==> src/rtl/reg_write_scoreboard.sv <==
// reg_write_scoreboard: per-register count of issued-but-unretired writers.
// ID increments the count of its destination, WB and flush kills decrement it.
// The hazard unit queries rs1/rs2 busy state. Register x0 is never tracked.
module reg_write_scoreboard #(
    parameter int NREG  = 32,
    parameter int CNT_W = 2
) (
    input  logic            clk,
    input  logic            rst,
    input  logic            issue_valid,
    input  logic            issue_we,
    input  logic [4:0]      issue_rd,
    input  logic            wb_valid,
    input  logic [4:0]      wb_rd,
    input  logic            kill0_valid,
    input  logic [4:0]      kill0_rd,
    input  logic            kill1_valid,
    input  logic [4:0]      kill1_rd,
    input  logic [4:0]      q_rs1,
    input  logic [4:0]      q_rs2,
    output logic            rs1_busy,
    output logic            rs2_busy,
    output logic            issue_block,
    output logic [NREG-1:0] busy_vec,
    output logic [6:0]      pending_total,
    output logic            err_underflow,
    output logic            err_overflow
);

    // Two guard bits above the counter: top bit flags a negative result,
    // the bit just above the counter flags a result past saturation.
    localparam int              SUM_W = CNT_W + 2;
    localparam logic [CNT_W-1:0] SAT  = {CNT_W{1'b1}};

    logic [CNT_W-1:0]        cnt_r   [NREG];
    logic [CNT_W-1:0]        next_s  [NREG];
    logic signed [SUM_W-1:0] sum_s   [NREG];
    logic [1:0]              dec_s   [NREG];
    logic [NREG-1:0]         inc_s;
    logic [NREG-1:0]         ovf_hit_s;
    logic [NREG-1:0]         unf_hit_s;
    logic [NREG-1:0]         busy_cur_s;
    logic [NREG-1:0]         busy_next_s;
    logic [6:0]              total_s;

    // Per-register next count: +issue -wb -kills, clamped with error detection.
    always_comb begin
        for (int i = 0; i < NREG; i++) begin
            inc_s[i]     = 1'b0;
            dec_s[i]     = 2'd0;
            sum_s[i]     = '0;
            next_s[i]    = '0;
            ovf_hit_s[i] = 1'b0;
            unf_hit_s[i] = 1'b0;
            if (i != 0) begin
                inc_s[i] = issue_valid & issue_we & (issue_rd == 5'(i));
                dec_s[i] = {1'b0, wb_valid    & (wb_rd    == 5'(i))}
                         + {1'b0, kill0_valid & (kill0_rd == 5'(i))}
                         + {1'b0, kill1_valid & (kill1_rd == 5'(i))};
                sum_s[i] = $signed({2'b00, cnt_r[i]})
                         + $signed({{(SUM_W-1){1'b0}}, inc_s[i]})
                         - $signed({{(SUM_W-2){1'b0}}, dec_s[i]});
                if (sum_s[i][SUM_W-1]) begin
                    unf_hit_s[i] = 1'b1;
                    next_s[i]    = '0;
                end else if (sum_s[i][CNT_W]) begin
                    ovf_hit_s[i] = 1'b1;
                    next_s[i]    = SAT;
                end else begin
                    next_s[i]    = sum_s[i][CNT_W-1:0];
                end
            end else begin
                // x0 stays zero and never raises an error
                next_s[i] = '0;
            end
        end
    end

    // Busy vectors for current and next state, and the post-update total.
    always_comb begin
        total_s = 7'd0;
        for (int i = 0; i < NREG; i++) begin
            busy_cur_s[i]  = (cnt_r[i] != '0);
            busy_next_s[i] = (next_s[i] != '0);
            total_s        = total_s + 7'(next_s[i]);
        end
    end

    // Query and issue-block outputs look only at the current counts.
    always_comb begin
        rs1_busy    = busy_cur_s[q_rs1];
        rs2_busy    = busy_cur_s[q_rs2];
        issue_block = (issue_rd != 5'd0) & (cnt_r[issue_rd] == SAT);
    end

    // State update; reset discards every pending count and the sticky errors.
    always_ff @(posedge clk) begin
        if (rst) begin
            for (int i = 0; i < NREG; i++) begin
                cnt_r[i] <= '0;
            end
            busy_vec      <= '0;
            pending_total <= 7'd0;
            err_underflow <= 1'b0;
            err_overflow  <= 1'b0;
        end else begin
            for (int i = 0; i < NREG; i++) begin
                cnt_r[i] <= next_s[i];
            end
            busy_vec      <= busy_next_s;
            pending_total <= total_s;
            err_underflow <= err_underflow | (|unf_hit_s);
            err_overflow  <= err_overflow  | (|ovf_hit_s);
        end
    end

endmodule

==> config.mk <==
export PLATFORM = asap7
export DESIGN_NAME = reg_write_scoreboard
export DESIGN_NICKNAME = d
export VERILOG_FILES = /design/src/rtl/reg_write_scoreboard.sv
export SDC_FILE = /design/constraint.sdc
export NUM_CORES = 1
export LEC_CHECK = 0
export BUFFER_PORTS_ARGS = -buffer_cell BUFx2_ASAP7_75t_R
export CORE_UTILIZATION = 35
export CORNER = BC
export DETAILED_ROUTE_END_ITERATION = 6
export SYNTH_ARGS = -nofsm -noshare
export SYNTH_HDL_FRONTEND = slang
export SYNTH_SLANG_ARGS = --single-unit
==> constraint.sdc <==
# times in ps, capacitances in fF
create_clock -name clk -period 1200 [get_ports clk]
set_clock_uncertainty 20 [all_clocks]
set_input_delay 240 -clock clk [delete_from_list [all_inputs] [get_ports clk]]
set_output_delay 240 -clock clk [all_outputs]
set_load 5 [all_outputs]
Yosys cells after proc, flatten, opt, wreduce, memory -nomap -nowiden
Memories as Yosys holds them, arrays and structs flattened.
Index checks and enable logic that the tools add are counted.
- flip-flop bits (word level): 40
- RAM bits: 64
- input bits: 37
- output and inout port bits: 44
- word-level logic and storage cells: 706
- memories: 1
- $add $sub $neg: 154
- $lt $le $gt $ge: 2
- eq/ne operators: 125
- mux-type cells: 194
- bitwise operators: 160
- reductions and logical operators: 66
- memories (memory ; depth ; bits a word ; rd ports ; clocked after Yosys merged registers in ; write ports ; RTL line ; source):
    cnt_r ; 32 ; 2 ; 33 ; 0 ; 32 ; 35 ; logic [CNT_W-1:0] cnt_r [NREG];
- operators with widths (kind ; number):
    $eq 5x5->1 const B ; 64
    $mux 2 ; 94
    $add 7x2->7 ; 25
    $eq 5x4->1 const B ; 32
    $and 1x1->1 ; 126
    $reduce_bool 2->1 ; 63
    $sub 3x2->4 ; 31
    $mux 1 ; 98
    $add 2x1->3 ; 31
    $eq 5x3->1 const B ; 16
    $add 1x1->2 ; 31
    $add 2x1->2 ; 31
    $reduce_or 31->1 ; 2
    $eq 5x2->1 const B ; 8
    $or 1x1->1 ; 34
    $eq 5x1->1 const B ; 4
    $lt 5x6->1 const B ; 2
    $bmux 1 s5 ; 2
    $add 6x2->7 ; 1
    $add 5x2->6 ; 1
    $add 4x2->5 ; 1
    $reduce_bool 5->1 ; 1
    $add 3x2->4 ; 1
    $add 2x2->3 ; 1
    $eq 2x2->1 const B ; 1

Logic depth before layout (Yosys ltp)
Gate-level depths: netlist (run 1).
- depth in word-level cells: 37
- depth in mapped cells: 32
- gate-level depth less buffers: 30

Least setup slack after synthesis (run 1)
OpenSTA, ideal clock, no wires.
- kind: input -> register
- start: input wb_rd[3]
- end: register pending_total[5]
- library setup time: 15.0 ps
- arrival time: 945.1 ps
- data required time: 1165.0 ps
- setup slack: 219.9 ps
- stages: 29
- buffers on the path: 3
- cells stage by stage: BUFx2 INVx1 NOR2x1 BUFx2 AND2x2 XNOR2x2 FAx1 FAx1 OR3x1 OA211x2 BUFx2 FAx1 INVx1 FAx1 FAx1 INVx1 FAx1 FAx1 INVx1 FAx1 INVx1 FAx1 NOR2x1 FAx1 INVx1 FAx1 FAx1 XNOR2x2 AND2x2
- RTL lines (item ; RTL line ; source):
    from (decl) ; 14 ; input logic [4:0] wb_rd,
    to (signal assigned) ; 111 ; pending_total <= total_s;
    to (decl) ; 25 ; output logic [6:0] pending_total,

Worst setup path after layout (run 1)
- start: input issue_rd[1]
- end: register pending_total[5]
- cells in the longest elaborated chain, start to end: 36
- elaborated cells between the ends (all ways): 216
- those cells by class: add/sub (92); eq/ne (31); mux (62); bitwise (31)
- RTL lines (item ; RTL line ; source):
    from (decl) ; 12 ; input logic [4:0] issue_rd,
    $eq 5x1->1 or $eq 5x2->1 (tied branches) ; 56 ; inc_s[i] = issue_valid & issue_we & (issue_rd == 5'(i));
    $and 1x1->1 ; 56 ;
    $add 2x1->3 ; 61 ; + $signed({{(SUM_W-1){1'b0}}, inc_s[i]})
    $sub 3x2->4 ; 62 ; - $signed({{(SUM_W-2){1'b0}}, dec_s[i]});
    $mux 2 ; 66 ; end else if (sum_s[i][CNT_W]) begin
    $mux 2 ; 63 ; if (sum_s[i][SUM_W-1]) begin
    $add 2x2->3 ; 85 ; total_s = total_s + 7'(next_s[i]);
    $add 3x2->4 ; 85 ;
    $add 4x2->5 ; 85 ;
    $add 5x2->6 ; 85 ;
    $add 6x2->7 ; 85 ;
    $add 7x2->7 (24 in a row) ; 85 ;
    $add 7x2->7 * ; 85 ;
Mark *: on every way between the ends. The rest lies on a longest branch, timed or not.
A chain may end at the register's enable or synchronous reset.

==> out/results.tsv, run 1 <==
stage	metric	value	unit
final_layout	final cell count without fillers	1452	
synth	Area contributors post-synth	DFFHQNx1 21%, FAx1 17%, AND2x2 7.7%	
sta	Worst Max-Slew Pin Slew	246	ps
synth	synthesis-stage register bit count	102	
final_layout	Core Util, Final	37.7	%
floorplan	Die Y	22.3	um
detailed_routing	WL M3	2150	um
power	Leak	103	nW
sta	min Tclk post-route	1005	ps
sta	final max-slew violation count	0	
sta	Hold Worst Slack	49.1	ps
final_layout	Area Growth Syn to Fin	5.74	%
synth	most common library cells after synthesis	229 x INVx1, 127 x AND2x2, 120 x FAx1	
clock_tree	cts hold-fix bufs	0	
critical_path	crit start category	input port	
placed_design	Cells after DPL	1436	
critical_path	worst path arrival time	1029	ps
clock_tree	CTS tree	done	
critical_path	Setup crit end kind	register	
floorplan	Die X	22.3	um
clock_tree	Clock Sinks	102	
clock_tree	CTS buffer count	9	
sta	TNS Setup	0	ps
run_status	status	finished, final reports clean	
sta	Max Fclk	995	MHz
hold_path	hold path depth	2	
detailed_routing	via density per instance	7.90	
clock_tree	postcts setup bufs	0	
floorplan	I/O pins	81	
clock_tree	Skew-Pair Late Insertion Delay	56	ps
power	Power Total	0.562	mW
final_layout	fill count	2084	
power	maximum vdd drop	1930	uV
floorplan	std cell rows	74	
final_layout	proportion of layout cells with a drive suffix above 1	30.4	%
sta	RSZ-0062 raised after global routing	false	
placed_design	I/O Buffers	79	
floorplan	full die area	497	um2
grt	GRT Overall Usage	10.3	%
grt	first-pass GRT wire length	6190	um
sta	Final Cycle Share	83.7	%
detailed_routing	number of DRC markers in iteration 0	323	
synth	syn_area_per_cell	0.114	um2
detailed_routing	via count	11500	
clock_tree	H-tree Lvls	3	
sta	max_slew headroom	23.0	%
clock_tree	Max clock buf depth	2	
final_layout	multi-input logic area	99.9	um2
synth	Seq/Total Area, Yosys	20.6	%
synth	library cells used by synthesis	39	
synth	Synth Warn #	1	
grt	Congestion Overflow GR	0	
synth	top cell type's share of synthesized area	20.6	%
clock_tree	clk root buf	BUFx4	
sta	fin worst setup slack	195	ps
sta	endpoints failing setup	0	
clock_tree	clock slew at reported path FFs	24	ps
detailed_routing	M2 Wirelength	1520	um
synth	area leader, netlist	DFFHQNx1	
detailed_routing	WL/cell	2.96	um
detailed_routing	M4 Wirelength	503	um
critical_path	Reg2Reg Depth	23	
placed_design	worst slack, placed	142	ps
power	PwrDens	3690	nW/um2
placed_design	GP Congestion	0.662	
placed_design	Area after DPL	150	um2
synth	Post-Syn Area	144	um2
critical_path	Worst Path Required	1225	ps
synth	most numerous cell in the Yosys netlist	INVx1	
synth	ys flop type	DFFHQNx1	
run	max-cap viol count	0	
detailed_routing	DR DRC count	0	
floorplan	Initial Util	35.6	%
detailed_routing	Initial DRT Pass Iterations	7	
final_layout	sequential cell area	29.7	um2
synth	Async SR Flop Fraction	0	%
final_layout	diode count	0	
synth	Syn Inst Count	1259	
sta	final hold vios	0	
final_layout	final instance area	152	um2
grt	number of global-route vias before repair	10200	
critical_path	WS Path Type	input port to register	
placed_design	Final HPWL DP	3610	um
floorplan	CORE AREA	405	um2
detailed_routing	Post-Route WL	4300	um
grt	largest net degree at the start of global routing	48	
hold_path	Hold Crit Class	register to register	
detailed_routing	Final ANT Viol Nets	0	
clock_tree	Resize count post-CTS	0	
synth	syn nets	1416	
critical_path	crit path max fanout	26	
final_layout	Nets	1456	
-- where the power goes --
part | total, mW | internal [mW] | switching [mW]
Combinational | 0.323 | 0.137 | 0.186
Clock | 0.0832 | 0.0292 | 0.0540
Sequential | 0.156 | 0.147 | 0.00893
Total | 0.562 | 0.313 | 0.249
-- worst paths after layout --
check / from / to / slack, ps
worst max-delay path: issue_rd[1] / pending_total[5] / 195
worst min-delay path: cnt_r[8][0] / busy_vec[8] / 49
worst max register to register: cnt_r[31][1] / pending_total[5] / 496
worst min register to register: cnt_r[8][0] / busy_vec[8] / 49
-- cells in the final DEF (no fill, tap or decap), types with 5 or more instances in the layout --
cell type / Yosys / final
FAx1: 120 / 120
OA21x2: 24 / 24
NOR2x1: 82 / 82
AND2x2: 127 / 127
OR3x1: 27 / 27
OA211x2: 52 / 52
AOI21x1: 10 / 10
AO33x2: 13 / 13
XOR2x2: 5 / 5
INVx1: 229 / 229
OR2x2: 29 / 29
OR4x1: 9 / 9
AO221x1: 15 / 15
NAND2x1: 97 / 97
OA22x2: 5 / 5
NAND3x1: 5 / 5
BUFx4: 0 / 9
AND3x1: 74 / 74
OAI21x1: 18 / 18
BUFx2: 39 / 79
AND5x1: 7 / 7
DFFHQNx1: 102 / 102
XNOR2x2: 35 / 35
AND4x1: 35 / 35
AO21x1: 68 / 68
-- routing by layer --
layer / track usage [%] / up-vias / part of all wire (%)
M3: 21.3 / 942 / 50
M6: 0 / 0 / 0
M4: 2.82 / 111 / 12
M7: 0 / - / 0
M5: 2.29 / 2 / 3.0
M1: - / 3930 / -
M2: 23.3 / 6479 / 35
-- registers in the layout (all words and copies together), names as in the netlist --
| name | flops |
|---|---|
| err_overflow | 1 |
| cnt_r | 62 |
| busy_vec | 31 |
| pending_total | 7 |
| err_underflow | 1 |
-- worst max-delay path, cell delays in order --
cell,delay [ps]
BUFx2,33
INVx1,46
AND2x2,35
AND4x1,25
AND2x2,22
FAx1,23
FAx1,70
OR3x1,30
AND3x1,14
INVx1,11
FAx1,49
FAx1,39
INVx1,16
FAx1,32
INVx1,13
FAx1,46
NOR2x1,15
AO21x1,21
FAx1,30
INVx1,13
FAx1,47
NOR2x1,21
FAx1,19
INVx1,13
FAx1,33
FAx1,24
XNOR2x2,24
AND2x2,14
-- cells by family (layout without fill, tap and decap cells) --
group           count (synthesis)  after routing  synth area share [%]
compound gates                216            216                  16.7
xor+xnor                       40             40                  4.45
fa+ha+maj                     122            122                  17.2
buf+inv                       282            327                  9.97
flops                         102            102                  20.6
other cells                     1              1                0.0304
simple gates                  496            496                  31.0
-- layout make-up --
cell class | instances | area share (%)
tie | 1 | 0.0287
inverter | 231 | 6.66
clock inverter | 6 | 0.766
tap | 148 | 2.83
clock buffer | 10 | 0.756
multi-input combinational | 874 | 65.6
timing repair buffer | 80 | 3.84
sequential | 102 | 19.5
No activity file was read; power rests on OpenSTA's default activity.
==> inputs of run 2 (changes only) <==
Settings changed: ABC_AREA set to 1.
Clock period 1200 ps to 1050 ps, I/O delays scaled along.
==> run 2 against run 1 <==
Sequential power increased by 14%. Critical path depth decreased by 3. Setup slack got worse by 110 ps. Combinational power increased by 19%. Power increased by 15%. Via count increased by 4.0%. Register-to-register slack got worse by 160 ps. Routed wire length increased by 2.6%. Global-route usage decreased by 0.29 points.
==> out/results.tsv, run 2 <==
stage	metric	value	unit	change
sta	Worst Max-Slew Pin Slew	176	ps	-70.4 ps
final_layout	final cell count without fillers	1570		+8.1%
synth	syn nets	1529		+8.0%
placed_design	Area after DPL	161	um2	+7.4%
placed_design	GP Congestion	0.652		-1.4%
clock_tree	CTS buffer count	9		unchanged
floorplan	std cell rows	77		+4.1%
power	maximum vdd drop	1640	uV	-15%
final_layout	proportion of layout cells with a drive suffix above 1	20.5	%	-9.9 points
grt	Congestion Overflow GR	0		unchanged
synth	Area contributors post-synth	DFFHQNx1 19%, FAx1 16%, NOR2x1 8.7%		
synth	most common library cells after synthesis	273 x INVx1, 155 x NOR2x1, 120 x FAx1		
critical_path	CP startpoint	issue_rd[0]		
grt	number of global-route vias before repair	10700		+5.9%
clock_tree	Resize count post-CTS	0		unchanged
power	PwrDens	3970	nW/um2	+7.6%
critical_path	Worst Path Required	1079	ps	-146 ps
clock_tree	CTS tree	done		
detailed_routing	number of DRC markers in iteration 0	323		unchanged
sta	max_slew headroom	45.0	%	+22 points
grt	M4 usage in global routing	2.31	%	-0.51 points
final_layout	number of flip-flops in the largest register	62		unchanged
grt	GRT Overall Usage	9.98	%	-0.29 points
critical_path	crit path max fanout	18		-31%
synth	top cell type's share of synthesized area	19.1	%	-1.5 points
synth	most numerous cell in the Yosys netlist	INVx1		
critical_path	register-to-register setup slack	336	ps	-160 ps
floorplan	full die area	532	um2	+7.1%
clock_tree	Clock Sinks	102		unchanged
sta	final hold vios	0		unchanged
detailed_routing	Initial DRT Pass Iterations	4		-3
sta	TNS Setup	0	ps	unchanged
sta	Max Fclk	1030	MHz	
synth	ys flop type	DFFHQNx1		
clock_tree	postcts setup bufs	0		unchanged
final_layout	Area Growth Syn to Fin	5.15	%	
clock_tree	Max clock buf depth	2		unchanged
sta	min Tclk post-route	968	ps	
sta	endpoints failing setup	0		unchanged
placed_design	Final HPWL DP	3740	um	+3.5%
placed_design	I/O Buffers	79		unchanged
synth	syn_area_per_cell	0.113	um2	-1.0%
synth	library cells used by synthesis	36		-7.7%
detailed_routing	via density per instance	7.59		-3.8%
detailed_routing	DR DRC count	0		unchanged
grt	largest net degree at the start of global routing	55		+15%
clock_tree	Skew-Pair Late Insertion Delay	57	ps	about the same
critical_path	worst path arrival time	996	ps	-33 ps
run	max-cap viol count	0		unchanged
detailed_routing	Final ANT Viol Nets	0		unchanged
critical_path	worst r2r dst	pending_total[4]		
final_layout	diode count	0		unchanged
grt	GR Util M3	21.3	%	+0.036 points
detailed_routing	WL/cell	2.81	um	-5.1%
placed_design	Cells after DPL	1554		+8.2%
critical_path	WS Path Type	input port to register		
clock_tree	cts hold-fix bufs	0		unchanged
critical_path	crit start category	input port		
synth	area leader, netlist	DFFHQNx1		
synth	Syn Inst Count	1372		+9.0%
placed_design	worst slack, placed	16.8	ps	-125 ps
run_status	status	finished, final reports clean		
synth	Async SR Flop Fraction	0	%	unchanged
floorplan	Die X	23.1	um	+3.5%
floorplan	Initial Util	35.6	%	about the same
final_layout	final instance area	163	um2	+7.2%
critical_path	Reg2Reg Depth	20		-13%
final_layout	Largest regs	cnt_r: 62 flops, busy_vec: 31 flops, pending_total: 7 flops		
critical_path	r2r startpoint	cnt_r[25][1]		
detailed_routing	Post-Route WL	4420	um	+2.6%
clock_tree	clk root buf	BUFx4		
sta	RSZ-0062 raised after global routing	false		
grt	GRT M2 Usage	22.4	%	-0.91 points
final_layout	Top reg by flops	cnt_r		
floorplan	I/O pins	81		unchanged
clock_tree	H-tree Lvls	3		unchanged
clock_tree	clock slew at reported path FFs	26	ps	+2 ps
final_layout	Nets	1568		+7.7%
critical_path	Setup crit end kind	register		
hold_path	Hold Crit Class	register to register		
sta	fin worst setup slack	82.4	ps	-113 ps
synth	Seq/Total Area, Yosys	19.1	%	-1.5 points
power	Leak	104	nW	+0.73%
power	Power Total	0.649	mW	+15%
sta	Hold Worst Slack	46.7	ps	-2.37 ps
floorplan	Die Y	23.1	um	+3.5%
sta	Final Cycle Share	92.2	%	
floorplan	CORE AREA	437	um2	+7.9%
synth	Synth Warn #	1		unchanged
sta	final max-slew violation count	0		unchanged
critical_path	critical path endpoint	pending_total[4]		
final_layout	commonest non-fill, non-tap cell in the layout	INVx1		
synth	Post-Syn Area	155	um2	+7.8%
synth	synthesis-stage register bit count	102		unchanged
detailed_routing	via count	11900		+4.0%
grt	busiest grt layer	M2		
final_layout	Core Util, Final	37.4	%	-0.24 points
final_layout	most frequent cells in the layout	273 x INVx1, 155 x NOR2x1, 120 x FAx1		
grt	first-pass GRT wire length	6390	um	+3.2%
-- run 2: cell count changes after synthesis, sizes merged, moves of 26 or more --
cell | before | now
NOR2 | 82 | 160
AOI21 | 10 | 82
AND2 | 127 | 72
OR5 | 4 | 59
INV | 231 | 284
OA211 | 52 | 4
OAI21 | 18 | 46
OR3 | 27 | 1
-- run 2: how the worst min path moves through the flow --
stage / end / depth (start not counted) / slack (ps) / startpoint
after floorplan: busy_vec[21] / 2 / 38 / cnt_r[21][0]
after global placement: busy_vec[5] / 3 / 48 / cnt_r[5][0]
after detailed placement: busy_vec[21] / 2 / 48 / cnt_r[21][0]
after CTS: busy_vec[21] / 2 / 46 / cnt_r[21][0]
after global routing: busy_vec[21] / 2 / 48 / cnt_r[21][0]
final: busy_vec[21] / 2 / 47 / cnt_r[21][0]
-- run 2: kinds of logic after synthesis --
family	count (synthesis)	share of synthesized area [%]
and+or+nand+nor	478	29.9
buffers and inverters	349	11.9
AOI/OAI and AO/OA	292	20.2
adders and majority gates	121	15.8
DFF	102	19.1
xor gates and xnor gates	29	2.99
other	1	0.0282
-- run 2: final cells by class --
class / count / area [um2]
clock inverter: 6 / 1.31
tap: 154 / 4.49
clock buffer: 10 / 0.991
sequential: 102 / 29.7
timing repair buffer: 93 / 6.98
inverter: 284 / 12.8
multi-input combinational: 920 / 107
fill: 2203 / 273
tie: 1 / 0.0437
-- run 2: power by group --
part | switching (mW) | internal, mW
Sequential | 0.00954 | 0.168
Clock | 0.0602 | 0.0279
Combinational | 0.233 | 0.150
-- run 2: worst max-delay path: stages --
cell	delay, ps
BUFx2	29
INVx8	24
NOR2x2	40
AND3x1	26
FAx1	23
FAx1	80
OAI21x1	37
FAx1	55
FAx1	51
INVx1	16
FAx1	31
INVx1	14
FAx1	30
INVx1	14
FAx1	31
INVx1	16
FAx1	31
INVx1	12
FAx1	47
NOR2x1	24
FAx1	20
INVx1	13
FAx1	34
FAx1	46
AND2x2	19
-- run 2: metal layers --
| metal | vias up | wire length, um |
|---|---|---|
| M1 | 4237 | - |
| M2 | 6725 | 1560 |
| M3 | 849 | 2290 |
| M4 | 108 | 420 |
| M5 | 0 | 144 |
| M6 | 0 | 0 |
| M7 | - | 0 |
==> inputs of run 3 (changes only) <==
Settings changed: CELL_PAD_IN_SITES_DETAIL_PLACEMENT set to 0, CELL_PAD_IN_SITES_GLOBAL_PLACEMENT set to 1, CORE_UTILIZATION 35 to 44, PLACE_DENSITY_LB_ADDON set to 0.1.
Clock period 1050 ps to 890 ps, I/O delays scaled along.
==> run 3 against run 2 <==
Combinational power rose by 37%. Die area fell by 19%. Power is 32% higher. Utilization increased by 15 points. Critical path type unchanged. Critical endpoint unchanged.
==> out/results.tsv, run 3 (synthesized netlist as in run 2, its figures left out) <==
stage	metric	value	unit	change
power	maximum vdd drop	4760	uV	+190%
final_layout	Top reg by flops	cnt_r		
grt	largest net degree at the start of global routing	38		-31%
detailed_routing	number of DRC markers in iteration 0	351		+8.7%
run	max-cap viol count	0		unchanged
floorplan	I/O pins	81		unchanged
power	Power Total	0.858	mW	+32%
detailed_routing	DR DRC count	0		unchanged
final_layout	final instance area	184	um2	+13%
sta	Worst Max-Slew Pin Slew	184	ps	+7.61 ps
detailed_routing	WL/cell	2.66	um	-5.6%
sta	endpoints failing setup	0		unchanged
final_layout	multi-input logic area	107	um2	+0.19%
floorplan	std cell rows	69		-10%
detailed_routing	via count	12800		+7.7%
final_layout	proportion of layout cells with a drive suffix above 1	31.9	%	+11 points
critical_path	Setup crit end kind	register		
final_layout	Largest regs	cnt_r: 62 flops, busy_vec: 31 flops, pending_total: 7 flops		
sta	TNS Setup	0	ps	unchanged
critical_path	Worst Path Required	916	ps	-163 ps
grt	first-pass GRT wire length	6800	um	+6.5%
critical_path	crit path max fanout	5		-13
final_layout	number of flip-flops in the largest register	62		unchanged
hold_path	Hold Crit Class	register to register		
grt	number of global-route vias before repair	11700		+8.5%
floorplan	Die X	20.8	um	-9.9%
run_status	status	finished, final reports clean		
critical_path	most used cell, CP	FAx1		
clock_tree	clock slew at reported path FFs	28	ps	+2 ps
placed_design	I/O Buffers	79		unchanged
detailed_routing	Post-Route WL	4720	um	+6.8%
final_layout	fill count	2045		-7.2%
final_layout	most frequent cells in the layout	265 x INVx1, 219 x BUFx3, 154 x NOR2x1		
sta	max_slew headroom	42.6	%	-2.4 points
final_layout	Area Growth Syn to Fin	18.5	%	
clock_tree	clk root buf	BUFx4		
placed_design	GP Congestion	0.635		-2.6%
sta	Hold Worst Slack	44.6	ps	-2.13 ps
clock_tree	Max clock buf depth	2		unchanged
final_layout	commonest non-fill, non-tap cell in the layout	INVx1		
critical_path	Crit path largest cell delay	65	ps	-15 ps
placed_design	Final HPWL DP	4110	um	+9.9%
floorplan	Die Y	20.8	um	-9.9%
placed_design	Area after DPL	180	um2	+12%
grt	GRT Overall Usage	13.3	%	+3.3 points
grt	Congestion Overflow GR	0		unchanged
floorplan	CORE AREA	349	um2	-20%
floorplan	full die area	432	um2	-19%
sta	Final Cycle Share	96.8	%	
critical_path	WS Path Type	input port to register		
critical_path	worst path arrival time	887	ps	-109 ps
sta	final hold vios	0		unchanged
clock_tree	CTS tree	done		
clock_tree	H-tree Lvls	3		unchanged
final_layout	sequential cell area	29.7	um2	unchanged
sta	RSZ-0062 raised after global routing	false		
detailed_routing	Final ANT Viol Nets	0		unchanged
power	Leak	129	nW	+24%
clock_tree	Skew-Pair Late Insertion Delay	55	ps	-2 ps
final_layout	Nets	1790		+14%
sta	Max Fclk	1160	MHz	
clock_tree	Clock Sinks	102		unchanged
critical_path	CP max-delay cell	FAx1		
floorplan	Initial Util	44.5	%	+8.9 points
critical_path	crit start category	input port		
power	PwrDens	4660	nW/um2	+17%
clock_tree	CTS buffer count	9		unchanged
sta	final max-slew violation count	0		unchanged
sta	min Tclk post-route	862	ps	
detailed_routing	via density per instance	7.23		-4.8%
detailed_routing	Initial DRT Pass Iterations	4		unchanged
final_layout	Core Util, Final	52.8	%	+15 points
final_layout	diode count	0		unchanged
run 3: path summary, 6_finish.rpt:
kind | startpoint | end | slack (ps) | cells past startpoint
hold reg to reg | cnt_r[21][0] | busy_vec[21] | 45 | 2
setup / recovery | wb_valid | pending_total[4] | 28 | 29
hold / removal | cnt_r[21][0] | busy_vec[21] | 45 | 2
setup reg to reg | cnt_r[31][1] | pending_total[4] | 233 | 21
run 3: worst max-delay path: cells and delay by family:
kind	cells	cell delay, ps
AO/OA/AOI/OAI	1	17
buffers and inverters	11	147
AND/OR/NAND/NOR	5	106
XOR/XNOR	1	26
adder cells (fa/ha/maj)	11	407
run 3: report_power, final:
group | switching [mW] | internal, mW
sequential | 0.0112 | 0.198
combinational | 0.296 | 0.230
clock | 0.0751 | 0.0476
run 3: repair_timing:
item                                    in CTS  in global routing
resized for setup                            0                  0
hold buffers                                 0                  0
setup buffers                                0                 11
endpoints found under the setup margin       0                  3
run 3: layout make-up:
class,count,share of cell area (%)
clock buffer,10,0.736
clock inverter,6,0.760
inverter,284,7.04
multi-input combinational,920,58.2
sequential,102,16.2
tap,138,2.19
tie,1,0.0238
timing repair buffer,315,14.9
run 3: layer usage:
metal  vias up  routed length, um  global-route usage [%]
M7           -                  0                       0
M6           0                  0                       0
M5           0                152                    3.51
M4         110                452                    3.36
M3         848               2400                    27.9
M2        7201               1710                    29.5
M1        4681                  -                       -
run 3: per-stage QoR:
step / std cells / setup WS, ps
CTS: 1765 / 15.1
detailed placement: 1749 / -46.9
global route: 1776 / 3.48
finish: 1776 / 28.2
floorplan: 1372 / -11.5
global placement: 1749 / -37.2
